[src/rtl/tx_pkg.sv]
// tx_pkg: definitions shared by the link transmitter (tx) and receiver (rx).
//   - tx_state_e        : transmitter FSM state encoding
//   - DEFAULT_SIZE      : default flit width in bits (MSB is the head flag)
//   - DEFAULT_BUFF_BITS : default packet buffer address width
package tx_pkg;

  typedef enum logic [1:0] {
    ST_IDLE     = 2'b00,
    ST_FETCH    = 2'b01,
    ST_WAIT_ACK = 2'b10,
    ST_DONE     = 2'b11
  } tx_state_e;

  localparam int DEFAULT_SIZE      = 8;
  localparam int DEFAULT_BUFF_BITS = 3;

endpackage

[src/rtl/tx_toggle_detect.sv]
// toggle_detect: registered XOR edge detector for two-phase handshake lines.
// Every change of level on sig is reported as a one-cycle event.
// Ports:
//   clk   in  clock
//   reset in  asynchronous active-low reset; clears the history register
//   sig   in  two-phase line to watch (already synchronous to clk)
//   evt   out high while sig differs from its value at the previous edge
module toggle_detect (
  input  logic clk,
  input  logic reset,
  input  logic sig,
  output logic evt
);

  logic sig_old;

  always_ff @(posedge clk or negedge reset) begin
    if (!reset) begin
      sig_old <= 1'b0;
    end else begin
      sig_old <= sig;
    end
  end

  assign evt = sig ^ sig_old;

endmodule

[src/rtl/tx.sv]
// tx: channel transmitter. On a switch request it reads one packet of
// 2**BUFF_BITS flits from the source buffer and sends them one by one over a
// two-phase req/ack flit channel, then reports completion to the switch with
// a four-phase sw_req/sw_ack handshake.
// Ports:
//   clk      in  clock, rising edge
//   reset    in  asynchronous active-low reset
//   sw_req   in  switch request (level)
//   sw_ack   out packet fully acknowledged by the far end
//   buf_addr out source buffer read address (current flit index)
//   buf_data in  source buffer read data, combinational from buf_addr
//   ch_req   out channel request, toggles once per flit
//   ch_flit  out channel data, stable between ch_req toggles
//   ch_ack   in  channel acknowledge, each toggle is one acknowledge
module tx
  import tx_pkg::*;
#(
  parameter int ID        = 0,
  parameter     MOD_NAME  = "TX",
  parameter int SIZE      = DEFAULT_SIZE,
  parameter int BUFF_BITS = DEFAULT_BUFF_BITS
) (
  input  logic                 clk,
  input  logic                 reset,
  input  logic                 sw_req,
  output logic                 sw_ack,
  output logic [BUFF_BITS-1:0] buf_addr,
  input  logic [SIZE-1:0]      buf_data,
  output logic                 ch_req,
  output logic [SIZE-1:0]      ch_flit,
  input  logic                 ch_ack
);

  // ID and MOD_NAME only tag the instance; nothing is generated from them.
  if (ID < 0 || $bits(MOD_NAME) == 0) begin : g_untagged_instance
  end

  tx_state_e            state, state_next;
  logic [BUFF_BITS-1:0] flit_counter, flit_counter_next;
  logic                 ch_req_next;
  logic [SIZE-1:0]      ch_flit_next;
  logic                 sw_ack_next;
  logic                 ack_evt;
  logic                 last_flit;

  // The ack history register updates in every state, so a toggle that lands
  // outside ST_WAIT_ACK is absorbed and never seen later as a fresh ack.
  toggle_detect u_ack_detect (
    .clk   (clk),
    .reset (reset),
    .sig   (ch_ack),
    .evt   (ack_evt)
  );

  // The packet length is a power of two, so the last index is all ones.
  assign last_flit = &flit_counter;
  assign buf_addr  = flit_counter;

  always_ff @(posedge clk or negedge reset) begin
    if (!reset) begin
      state        <= ST_IDLE;
      flit_counter <= '0;
      ch_req       <= 1'b0;
      ch_flit      <= '0;
      sw_ack       <= 1'b0;
    end else begin
      state        <= state_next;
      flit_counter <= flit_counter_next;
      ch_req       <= ch_req_next;
      ch_flit      <= ch_flit_next;
      sw_ack       <= sw_ack_next;
    end
  end

  always_comb begin
    state_next        = state;
    flit_counter_next = flit_counter;
    ch_req_next       = ch_req;
    ch_flit_next      = ch_flit;
    sw_ack_next       = sw_ack;

    unique case (state)
      ST_IDLE: begin
        if (sw_req) begin
          flit_counter_next = '0;
          state_next        = ST_FETCH;
        end
      end
      ST_FETCH: begin
        // buf_data already reflects flit_counter, so latch and announce it.
        ch_flit_next = buf_data;
        ch_req_next  = ~ch_req;
        state_next   = ST_WAIT_ACK;
      end
      ST_WAIT_ACK: begin
        if (ack_evt) begin
          if (last_flit) begin
            sw_ack_next = 1'b1;
            state_next  = ST_DONE;
          end else begin
            flit_counter_next = flit_counter + 1'b1;
            state_next        = ST_FETCH;
          end
        end
      end
      ST_DONE: begin
        if (!sw_req) begin
          sw_ack_next = 1'b0;
          state_next  = ST_IDLE;
        end
      end
      default: state_next = ST_IDLE;
    endcase
  end

endmodule

[config.mk]
export PLATFORM = asap7
export DESIGN_NAME = tx
export DESIGN_NICKNAME = d
export VERILOG_FILES = /design/src/rtl/tx_pkg.sv /design/src/rtl/tx_toggle_detect.sv /design/src/rtl/tx.sv
export SDC_FILE = /design/constraint.sdc
export NUM_CORES = 1
export LEC_CHECK = 0
export ABC_AREA = 1
export BUFFER_PORTS_ARGS = -buffer_cell BUFx2_ASAP7_75t_R
export CORE_MARGIN = 1.2
export CORE_UTILIZATION = 55
export CORNER = BC
export CTS_BUF_LIST = BUFx2_ASAP7_75t_R BUFx4_ASAP7_75t_R BUFx8_ASAP7_75t_R
export CTS_CLUSTER_DIAMETER = 25
export DETAILED_ROUTE_END_ITERATION = 16
export PLACE_DENSITY = 0.85
export SLEW_MARGIN = 5
export SYNTH_ARGS = -nofsm -noshare
export SYNTH_HDL_FRONTEND = slang
export SYNTH_SLANG_ARGS = --single-unit
[constraint.sdc]
# times in ps, capacitances in fF
create_clock -name clk -period 170 [get_ports clk]
set_input_delay 34 -clock clk [delete_from_list [all_inputs] [get_ports clk]]
set_output_delay 34 -clock clk [all_outputs]
set_load 2 [all_outputs]
==> impl_metrics.py, run 1 <==
metrics = {
    "logic_synthesis": {
        "synth_commonest_cells": "16 x DFFASRHQNx1, 15 x INVx1, 10 x AND3x1",
        "postSynthCellCount": 89,
        "synth.area.top_cells": "DFFASRHQNx1 47%, OAI21x1 8.2%, AND3x1 6.8%",
        "synth_area_per_cell_um2": 0.145,
        "yosysWarnings": 1,
        "synth_top_area_cell": "DFFASRHQNx1",
        "synth-main-ff-cell": "DFFASRHQNx1",
        "syn_area_um2": 12.9,
        "yosys_register_bits": 16,
        "synth.top_cell.area_share": 0.471,
        "ys_async_sr_fraction": 1.00,
        "synthDistinctLibCells": 22,
        "ys_seq_area_frac": 0.471,
        "synth_most_common_cell": "DFFASRHQNx1",
    },
    "critical_path": {
        "critical_path_class": "flip-flop to output port",
        "path_cells": "INVx1 > BUFx2",
        "r2r_slack_ps": 12,
        "cp-end-kind": "output port",
        "slowest_stage": "DFFASRHQNx1",
        "rr_worst_depth": 6,
        "r2r_end": "buf_addr[2]$_DFFE_PN0P_",
        "cp-start-kind": "flip-flop",
        "worstPathMaxFanout": 3,
        "required_ps": 136,
        "critPathMaxStageDelay_ps": 55,
        "rr_startpoint": "state[0]$_DFFE_PN0P_",
        "arrival_ps": 129,
    },
    "status": {
        "outcome": "completed",
    },
    "power": {
        "p_per_area_nw_per_um2": 46500,
        "cellInternalPower_w": 0.000441,
        "p_leak_nw": 7.71,
        "comb_power_share": 0.558,
        "p_sw_frac": 0.426,
        "power_frac_clock": 0.125,
        "ir_drop_mv": 17.9,
        "power_frac_seq": 0.316,
        "p_switching_w": 0.000328,
    },
    "detailed_routing": {
        "drc_errors": 0,
        "wirelength_um": 237,
        "via_per_inst": 5.29,
        "dr.pass1.iters": 2,
        "drtAntennaViolNets": 0,
        "drtIter0Drc": 3,
        "vias": 894,
        "m4WireLength_um": 18,
        "wirelength_m2_um": 86,
        "route.m3.wl_um": 119,
        "wl_per_cell_um": 1.40,
    },
    "sta": {
        "fin_worst_skew_ps": 2.82,
        "tightest_slew_ps": 53.6,
        "timing.final.crit_period_ps": 163,
        "fin_crit_sh": 0.960,
        "timing.fmax_mhz": 6130,
        "hold_viol": 0,
        "rsz0062_at_grt": "false",
        "slew_headroom": 0.833,
        "final.setup.tns_ps": 0,
        "setup_violations": 0,
        "maxSlewViolCount": 0,
    },
    "finish": {
        "seq_area_um2": 6.07,
        "antenna_cells": 0,
        "drive_above_1_share": 0.326,
        "utilization": 0.758,
        "n_fill_cell": 119,
        "multi_input_area_um2": 5.12,
        "nets": 148,
        "area_growth_syn_to_layout_pct": 28.4,
    },
    "clocking": {
        "clockRootBuffer": "BUFx2",
        "clock_latency_ps": 33,
        "clk_pin_slew_ps": 22,
        "clock_path_buffers": 2,
        "cts_buffers": 3,
        "numClockSinks": 16,
        "post_cts_resize_count": 0,
        "cts_tree": "done",
        "htreeDepth": 1,
    },
    "worst_hold_path": {
        "hp-class": "input port to async pin",
    },
    "floorplanning": {
        "die_area_um2": 52.4,
        "io_pins": 25,
        "core-area_um2": 21.8,
        "fp.dieW_um": 7.24,
        "start_util": 0.590,
        "die_y_um": 7.24,
        "rows": 17,
    },
    "global_routing": {
        "first_global_vias": 900,
        "grt_overflow": 0,
        "grt_pass1_wl_um": 371,
        "track_usage": 0.0555,
        "grt_max_degree": 17,
    },
    "placed_design": {
        "port_buffers": 24,
        "place_congestion": 0.486,
        "dp.final_hpwl_um": 181,
    },
    "run": {
        "drv_cap": 0,
    },
}
-- cell families after synthesis --
logic type	after synthesis	share of synthesized area
AO/OA/AOI/OAI	24	0.194
XOR/XNOR	2	0.0249
buffers and inverters	22	0.128
flip-flops	16	0.471
other	1	0.00340
AND/OR/NAND/NOR	24	0.179
-- critical path: cells and delay by family (launching register included) --
kind / cells / cell delay, ps
buf+inv: 2 / 41
flops: 1 / 55
-- power groups by stage --
stage	Sequential [W]	Clock [W]	Combinational (W)
floorplan	0.000242	0	0.000378
global placement	0.000247	0	0.000410
detailed placement	0.000248	0	0.000414
CTS	0.000245	0.0000967	0.000417
global route	0.000246	0.000102	0.000448
finish	0.000243	0.0000964	0.000429
-- per-stage QoR --
step                total power, W  std cells  hold slack, ps  setup slack, ps  instance area [um2]
finish                    0.000768        169            3.60             6.78                 16.5
global route              0.000797        169            2.76             4.53                 16.5
CTS                       0.000758        166            5.11             1.84                 16.3
detailed placement        0.000662        161            36.8             16.4                 15.8
global placement          0.000657        161            36.8             18.7                 15.8
floorplan                 0.000619        104            17.1             33.7                 13.5
-- layer usage --
| metal | GRT usage | vias to the layer above | share of wire |
|---|---|---|---|
| M2 | 0.109 | 477 | 0.36 |
| M5 | 0.0200 | 0 | 0.051 |
| M3 | 0.122 | 42 | 0.50 |
| M6 | 0 | 0 | 0 |
| M1 | - | 356 | - |
| M4 | 0.0187 | 19 | 0.076 |
| M7 | 0 | - | 0 |
-- area by class of cell --
class,instances,area share
clock buffer,4,0.0238
timing repair buffer,31,0.142
tie,16,0.0423
inverter,18,0.0556
sequential,16,0.367
tap,34,0.0600
multi-input combinational,50,0.310
-- worst max-delay path by stage --
stage	end	cells past startpoint	startpoint	slack (ps)
finish	buf_addr[1]	2	buf_addr[1]$_DFFE_PN0P_	7
floorplan	buf_addr[0]$_DFFE_PN0P_	6	state[1]$_DFFE_PN0P_	34
detailed placement	buf_addr[2]$_DFFE_PN0P_	6	state[0]$_DFFE_PN0P_	16
global route	buf_addr[1]	2	buf_addr[1]$_DFFE_PN0P_	5
global placement	buf_addr[0]$_DFFE_PN0P_	6	state[0]$_DFFE_PN0P_	19
CTS	buf_addr[0]	2	buf_addr[0]$_DFFE_PN0P_	2
-- placed cells by master, fill, tap and decap left out, drive strengths merged --
cell / synthesis / layout
OR3: 1 / 1
TIEHI: 1 / 16
AOI21: 3 / 3
NOR3: 1 / 1
NOR2: 4 / 4
BUF: 4 / 35
NAND2: 7 / 7
DFFASRHQN: 16 / 16
NAND3: 1 / 1
XOR2: 1 / 1
OAI21: 9 / 9
OA21: 3 / 3
AND3: 10 / 10
XNOR2: 1 / 1
INV: 18 / 18
AO21: 9 / 9
-- state kept, by name, summed over array words and instances (netlist names) --
register / count
u_ack_detect.sig_old: 1
sw_ack: 1
ch_req: 1
buf_addr: 3
state: 2
ch_flit: 8
-- what timing repair did --
action,4_1_cts,5_1_grt
endpoints found under the hold margin,1,0
setup buffers,0,3
hold buffers,1,0
setup endpoints to repair,0,1
No activity file was read; power rests on OpenSTA's default activity.
==> inputs of run 2 (changes only) <==
MAX_ROUTING_LAYER = M5   (was not set)
clock period = 160 ps   (was 170 ps; I/O delays follow)
==> impl_metrics.py, run 2 (synthesized netlist as in run 1, its figures left out) <==
metrics = {
    "status": {
        "outcome": "completed",
    },
    "power": {
        "total_power_w": 0.000854,
        "comb_power_share": 0.570,
        "p_switching_w": 0.000357,
        "power_frac_clock": 0.120,
        "p_leak_nw": 8.05,
        "cellInternalPower_w": 0.000497,
        "p_per_area_nw_per_um2": 50500,
        "power_frac_seq": 0.310,
        "ir_drop_mv": 20.1,
        "p_sw_frac": 0.418,
    },
    "sta": {
        "maxSlewViolCount": 0,
        "setup_violations": 0,
        "slew_headroom": 0.819,
        "fin_worst_skew_ps": 3.01,
        "timing.fmax_mhz": 6440,
        "timing.final.crit_period_ps": 155,
        "postLayoutSetupSlackWorst_ps": 4.74,
        "rsz0062_at_grt": "false",
        "fin_crit_sh": 0.970,
        "hold_viol": 0,
        "tightest_slew_ps": 58.0,
    },
    "run": {
        "drv_cap": 0,
    },
    "placed_design": {
        "dp.final_hpwl_um": 183,
        "pre_cts_ws_ps": 2.20,
        "port_buffers": 24,
        "place_congestion": 0.519,
    },
    "critical_path": {
        "cp-start-kind": "flip-flop",
        "critical_path_class": "flip-flop to flip-flop",
        "critPathMaxStageDelay_ps": 58,
        "r2r_slack_ps": 5,
        "required_ps": 191,
        "path_cells": "BUFx3 > BUFx6f > NAND3x1 > OAI21x1 > OAI21x1 > OAI21x1",
        "cp_common_cell": "OAI21x1",
        "cp-end-kind": "flip-flop",
        "cp.buffers_inverters": 2,
        "worstPathMaxFanout": 4,
        "slowest_stage": "DFFASRHQNx1",
        "arrival_ps": 186,
        "crit_family": "flip-flops",
    },
    "global_routing": {
        "grt-busiest-layer": "M3",
        "grt_max_degree": 17,
        "grt_overflow": 0,
        "m4_usage": 0.0179,
        "grt_pass1_wl_um": 380,
        "first_global_vias": 910,
        "track_usage": 0.0745,
        "grtUsagem2": 0.116,
        "grtUsagem3": 0.118,
    },
    "finish": {
        "multi_input_area_um2": 5.18,
        "antenna_cells": 0,
        "final_common_cell": "BUFx2",
        "top_register": "ch_flit",
        "nets": 151,
        "largest_register_ffs": 8,
        "area_growth_syn_to_layout_pct": 31.4,
        "n_fill_cell": 107,
        "drive_above_1_share": 0.348,
        "final_cell_mix": "28 x BUFx2, 16 x DFFASRHQNx1, 16 x TIEHIx1, 15 x INVx1, 10 x AND3x1",
        "seq_area_um2": 6.07,
    },
    "floorplanning": {
        "rows": 17,
        "io_pins": 25,
        "die_area_um2": 52.4,
        "die_y_um": 7.24,
        "core-area_um2": 21.8,
        "fp.dieW_um": 7.24,
        "start_util": 0.590,
    },
    "clocking": {
        "numClockSinks": 16,
        "clockRootBuffer": "BUFx2",
        "clock_latency_ps": 33,
        "htreeDepth": 1,
        "cts_buffers": 3,
        "clk_pin_slew_ps": 22,
        "clock_path_buffers": 2,
        "cts_tree": "done",
    },
    "detailed_routing": {
        "wl_per_cell_um": 1.32,
        "vias": 939,
        "wirelength_um": 227,
        "m4WireLength_um": 16,
        "dr.pass1.iters": 2,
        "route.m3.wl_um": 114,
        "via_per_inst": 5.46,
        "wirelength_m2_um": 82,
        "drtIter0Drc": 34,
        "drtAntennaViolNets": 0,
        "drc_errors": 0,
    },
    "worst_hold_path": {
        "hp-class": "input port to async pin",
    },
}
run 2: cell count changes in the layout (fill, tap and decap cells not counted), sizes merged:
| cell | previous run | this run |
|---|---|---|
| BUF | 35 | 38 |
run 2: final timing paths:
kind | startpoint | to | cells after the start
max in group asynchronous | reset | ch_flit[0]$_DFFE_PN0P_ | 1
max reg2reg | state[0]$_DFFE_PN0P_ | buf_addr[2]$_DFFE_PN0P_ | 6
max | state[0]$_DFFE_PN0P_ | buf_addr[2]$_DFFE_PN0P_ | 6
min | reset | buf_addr[0]$_DFFE_PN0P_ | 1
min reg2reg | ch_flit[1]$_DFFE_PN0P_ | ch_flit[1]$_DFFE_PN0P_ | 2
min in group clk | ch_ack | u_ack_detect.sig_old$_DFF_PN0_ | 2
run 2: power groups by stage:
stage	logic (W)	registers, W	clock network (W)
6_report	0.000487	0.000265	0.000103
5_1_grt	0.000512	0.000269	0.000107
4_1_cts	0.000437	0.000272	0.000102
3_5_place_dp	0.000434	0.000276	0
3_3_place_gp	0.000428	0.000275	0
2_1_floorplan	0.000401	0.000257	0
run 2: repair_timing:
action,CTS,global route
hold buffers,1,0
gates resized for setup,0,1
endpoints found under the setup margin,1,5
setup buffers,0,5
pin swaps,0,1
hold endpoints to repair,1,0
run 2: final cells by class:
| class | instances | share of cell area |
|---|---|---|
| tie cells | 16 | 0.0414 |
| well taps | 34 | 0.0586 |
| inverters | 18 | 0.0543 |
| repair buffers | 34 | 0.158 |
| multi-input cells | 50 | 0.306 |
| flip-flops and latches | 16 | 0.359 |
| clock buffers | 4 | 0.0233 |
run 2: layer usage:
layer	up-vias	share of wire
M1	362	-
M2	510	0.36
M3	46	0.50
M4	21	0.070
M5	0	0.062
M6	0	0
M7	-	0
run 2: metrics by stage:
step | utilization | area (um2) | instances | TNS, ps | hold slack, ps
after global placement | 0.729 | 15.9 | 162 | 0 | 34.8
after detailed placement | 0.729 | 15.9 | 162 | 0 | 35.0
final | 0.775 | 16.9 | 172 | 0 | 1.38
after floorplan | - | 13.5 | 104 | 0 | 15.1
after global routing | 0.775 | 16.9 | 172 | 0 | 2.07
after CTS | 0.750 | 16.4 | 167 | -1.67 | 2.80
==> inputs of run 3 (changes only) <==
ABC_AREA = 0   (was 1)
CORE_UTILIZATION = 51   (was 55)
CTS_BUF_LIST = not set   (was BUFx2_ASAP7_75t_R BUFx4_ASAP7_75t_R BUFx8_ASAP7_75t_R)
PLACE_DENSITY = 0.81   (was 0.85)
==> impl_metrics.py, run 3 <==
metrics = {
    "placed_design": {
        "placed_cell_area_um2": 14.6,
        "dp.final_hpwl_um": 159,
        "pre_cts_ws_ps": 2.29,
        "place_congestion": 0.531,
        "port_buffers": 24,
    },
    "power": {
        "p_sw_frac": 0.373,
        "p_leak_nw": 6.97,
        "total_power_w": 0.000796,
        "power_frac_seq": 0.351,
        "power_frac_clock": 0.126,
        "p_per_area_nw_per_um2": 51700,
        "cellInternalPower_w": 0.000499,
        "ir_drop_mv": 17.9,
        "comb_power_share": 0.524,
        "p_switching_w": 0.000296,
    },
    "logic_synthesis": {
        "synth-main-ff-cell": "DFFASRHQNx1",
        "yosysWarnings": 1,
        "ys_seq_area_frac": 0.546,
        "ys_async_sr_fraction": 1.00,
        "yosys_register_bits": 16,
        "synth_top_area_cell": "DFFASRHQNx1",
        "postSynthCellCount": 74,
        "synth.area.top_cells": "DFFASRHQNx1 55%, AO21x1 7.1%, NOR2x1 7.1%",
        "synthDistinctLibCells": 22,
        "synthSimpleGateAreaFrac": 0.176,
        "synth_xor_area_frac": 0.0289,
        "synth_area_per_cell_um2": 0.150,
        "syn_area_um2": 11.1,
        "synth-compound-area-share": 0.161,
        "synth.top_cell.area_share": 0.546,
        "synth_comb_area_leader": "simple AND/OR/NAND/NOR gates",
        "synth_commonest_cells": "16 x DFFASRHQNx1, 16 x INVx1, 9 x AO21x1, 9 x NOR2x1, 3 x AOI21x1",
        "synth-adder-area-share": 0,
    },
    "floorplanning": {
        "die_area_um2": 49.9,
        "core-area_um2": 19.8,
        "rows": 16,
        "fp.dieW_um": 7.07,
        "die_y_um": 7.07,
        "start_util": 0.560,
        "io_pins": 25,
    },
    "sta": {
        "timing.final.crit_period_ps": 151,
        "final.setup.tns_ps": 0,
        "tightest_slew_ps": 49.3,
        "setup_violations": 0,
        "fin_worst_skew_ps": 2.74,
        "maxSlewViolCount": 0,
        "hold_viol": 0,
        "whs_ps": 2.29,
        "rsz0062_at_grt": "false",
        "slew_headroom": 0.846,
        "fin_crit_sh": 0.945,
        "timing.fmax_mhz": 6620,
        "postLayoutSetupSlackWorst_ps": 8.88,
    },
    "critical_path": {
        "worstPathMaxFanout": 5,
        "arrival_ps": 173,
        "critical_path_class": "flip-flop to flip-flop",
        "required_ps": 182,
        "cp-start-kind": "flip-flop",
        "cp-end-kind": "flip-flop",
    },
    "clocking": {
        "clk_pin_slew_ps": 22,
        "post_cts_resize_count": 0,
        "cts_buffers": 3,
        "clock_path_buffers": 2,
        "htreeDepth": 1,
        "clockRootBuffer": "BUFx2",
        "numClockSinks": 16,
        "cts_tree": "done",
        "clock_latency_ps": 32,
    },
    "detailed_routing": {
        "wl_per_cell_um": 1.30,
        "vias": 789,
        "via_per_inst": 5.06,
        "wirelength_um": 203,
        "drtIter0Drc": 6,
        "drc_errors": 0,
        "dr.pass1.iters": 3,
        "drtAntennaViolNets": 0,
    },
    "finish": {
        "largest_register_ffs": 8,
        "post-route-cell-area_um2": 15.4,
        "final_cell_mix": "28 x BUFx2, 16 x INVx1, 16 x DFFASRHQNx1, 16 x TIEHIx1",
        "final_common_cell": "BUFx2",
        "top_register": "ch_flit",
        "area_growth_syn_to_layout_pct": 38.5,
        "drive_above_1_share": 0.387,
        "n_fill_cell": 108,
        "nets": 137,
        "antenna_cells": 0,
    },
    "status": {
        "outcome": "completed",
    },
    "global_routing": {
        "track_usage": 0.0671,
        "grt_overflow": 0,
        "grt-busiest-layer": "M3",
        "m4_usage": 0.0167,
        "grt_pass1_wl_um": 336,
        "first_global_vias": 816,
        "grt_max_degree": 17,
        "grtUsagem2": 0.0995,
        "grtUsagem3": 0.109,
    },
    "run": {
        "drv_cap": 0,
    },
    "worst_hold_path": {
        "hp-class": "input port to async pin",
    },
}
run 3: layer usage:
layer,routed length (um),vias to the layer above
M1,-,316
M2,72,412
M3,101,44
M4,12,17
M5,16,0
M6,0,0
M7,0,-
run 3: power groups by stage:
stage	logic (W)	registers, W	clock network, W
global placement	0.000375	0.000291	0
CTS	0.000383	0.000289	0.000101
detailed placement	0.000380	0.000293	0
global route	0.000439	0.000283	0.000106
finish	0.000417	0.000279	0.000100
floorplan	0.000293	0.000279	0
run 3: worst max-delay path, cell delays in order, from the launching register on:
cell and delay [ps]:
DFFASRHQNx1 54, AND3x2 29, AO31x2 23, AND4x1 23
AO21x2 12
run 3: final cells by class:
cell class | count | area (um2) | area share
Tap cell | 32 | 0.933 | 0.0607
Sequential cell | 16 | 6.07 | 0.394
Timing Repair Buffer | 33 | 2.52 | 0.164
Clock buffer | 4 | 0.394 | 0.0256
Tie cell | 16 | 0.700 | 0.0455
Inverter | 16 | 0.700 | 0.0455
Multi-Input combinational cell | 39 | 4.07 | 0.264
run 3: per-stage QoR:
stage	std cells	util
6_report	156	0.776
5_1_grt	156	0.776
4_1_cts	152	0.758
3_5_place_dp	147	0.735
3_3_place_gp	147	0.735
2_1_floorplan	89	-
run 3: kinds of logic (layout without fill, tap and decap cells):
kind of cell,Yosys count,count (layout)
buffers and inverters,18,53
flip-flops,16,16
AND/OR/NAND/NOR,20,20
XOR/XNOR,2,2
other,1,16
AO/OA/AOI/OAI,17,17
run 3: repair_timing:
action | 4_1_cts | 5_1_grt
endpoints found under the setup margin | 0 | 4
hold buffers | 1 | 0
hold endpoints to repair | 1 | 0
setup buffers | 0 | 4
run 3: worst paths after layout:
path	end	startpoint	cells past startpoint	slack [ps]
max in group asynchronous	ch_flit[6]$_DFFE_PN0P_	reset	1	145
worst min register to register	ch_flit[1]$_DFFE_PN0P_	ch_flit[1]$_DFFE_PN0P_	2	49
worst min-delay path	sw_ack$_DFFE_PN0P_	reset	1	2
worst max-delay path	buf_addr[0]$_DFFE_PN0P_	state[1]$_DFFE_PN0P_	4	9
min in group clk	u_ack_detect.sig_old$_DFF_PN0_	ch_ack	2	11
worst max register to register	buf_addr[0]$_DFFE_PN0P_	state[1]$_DFFE_PN0P_	4	9
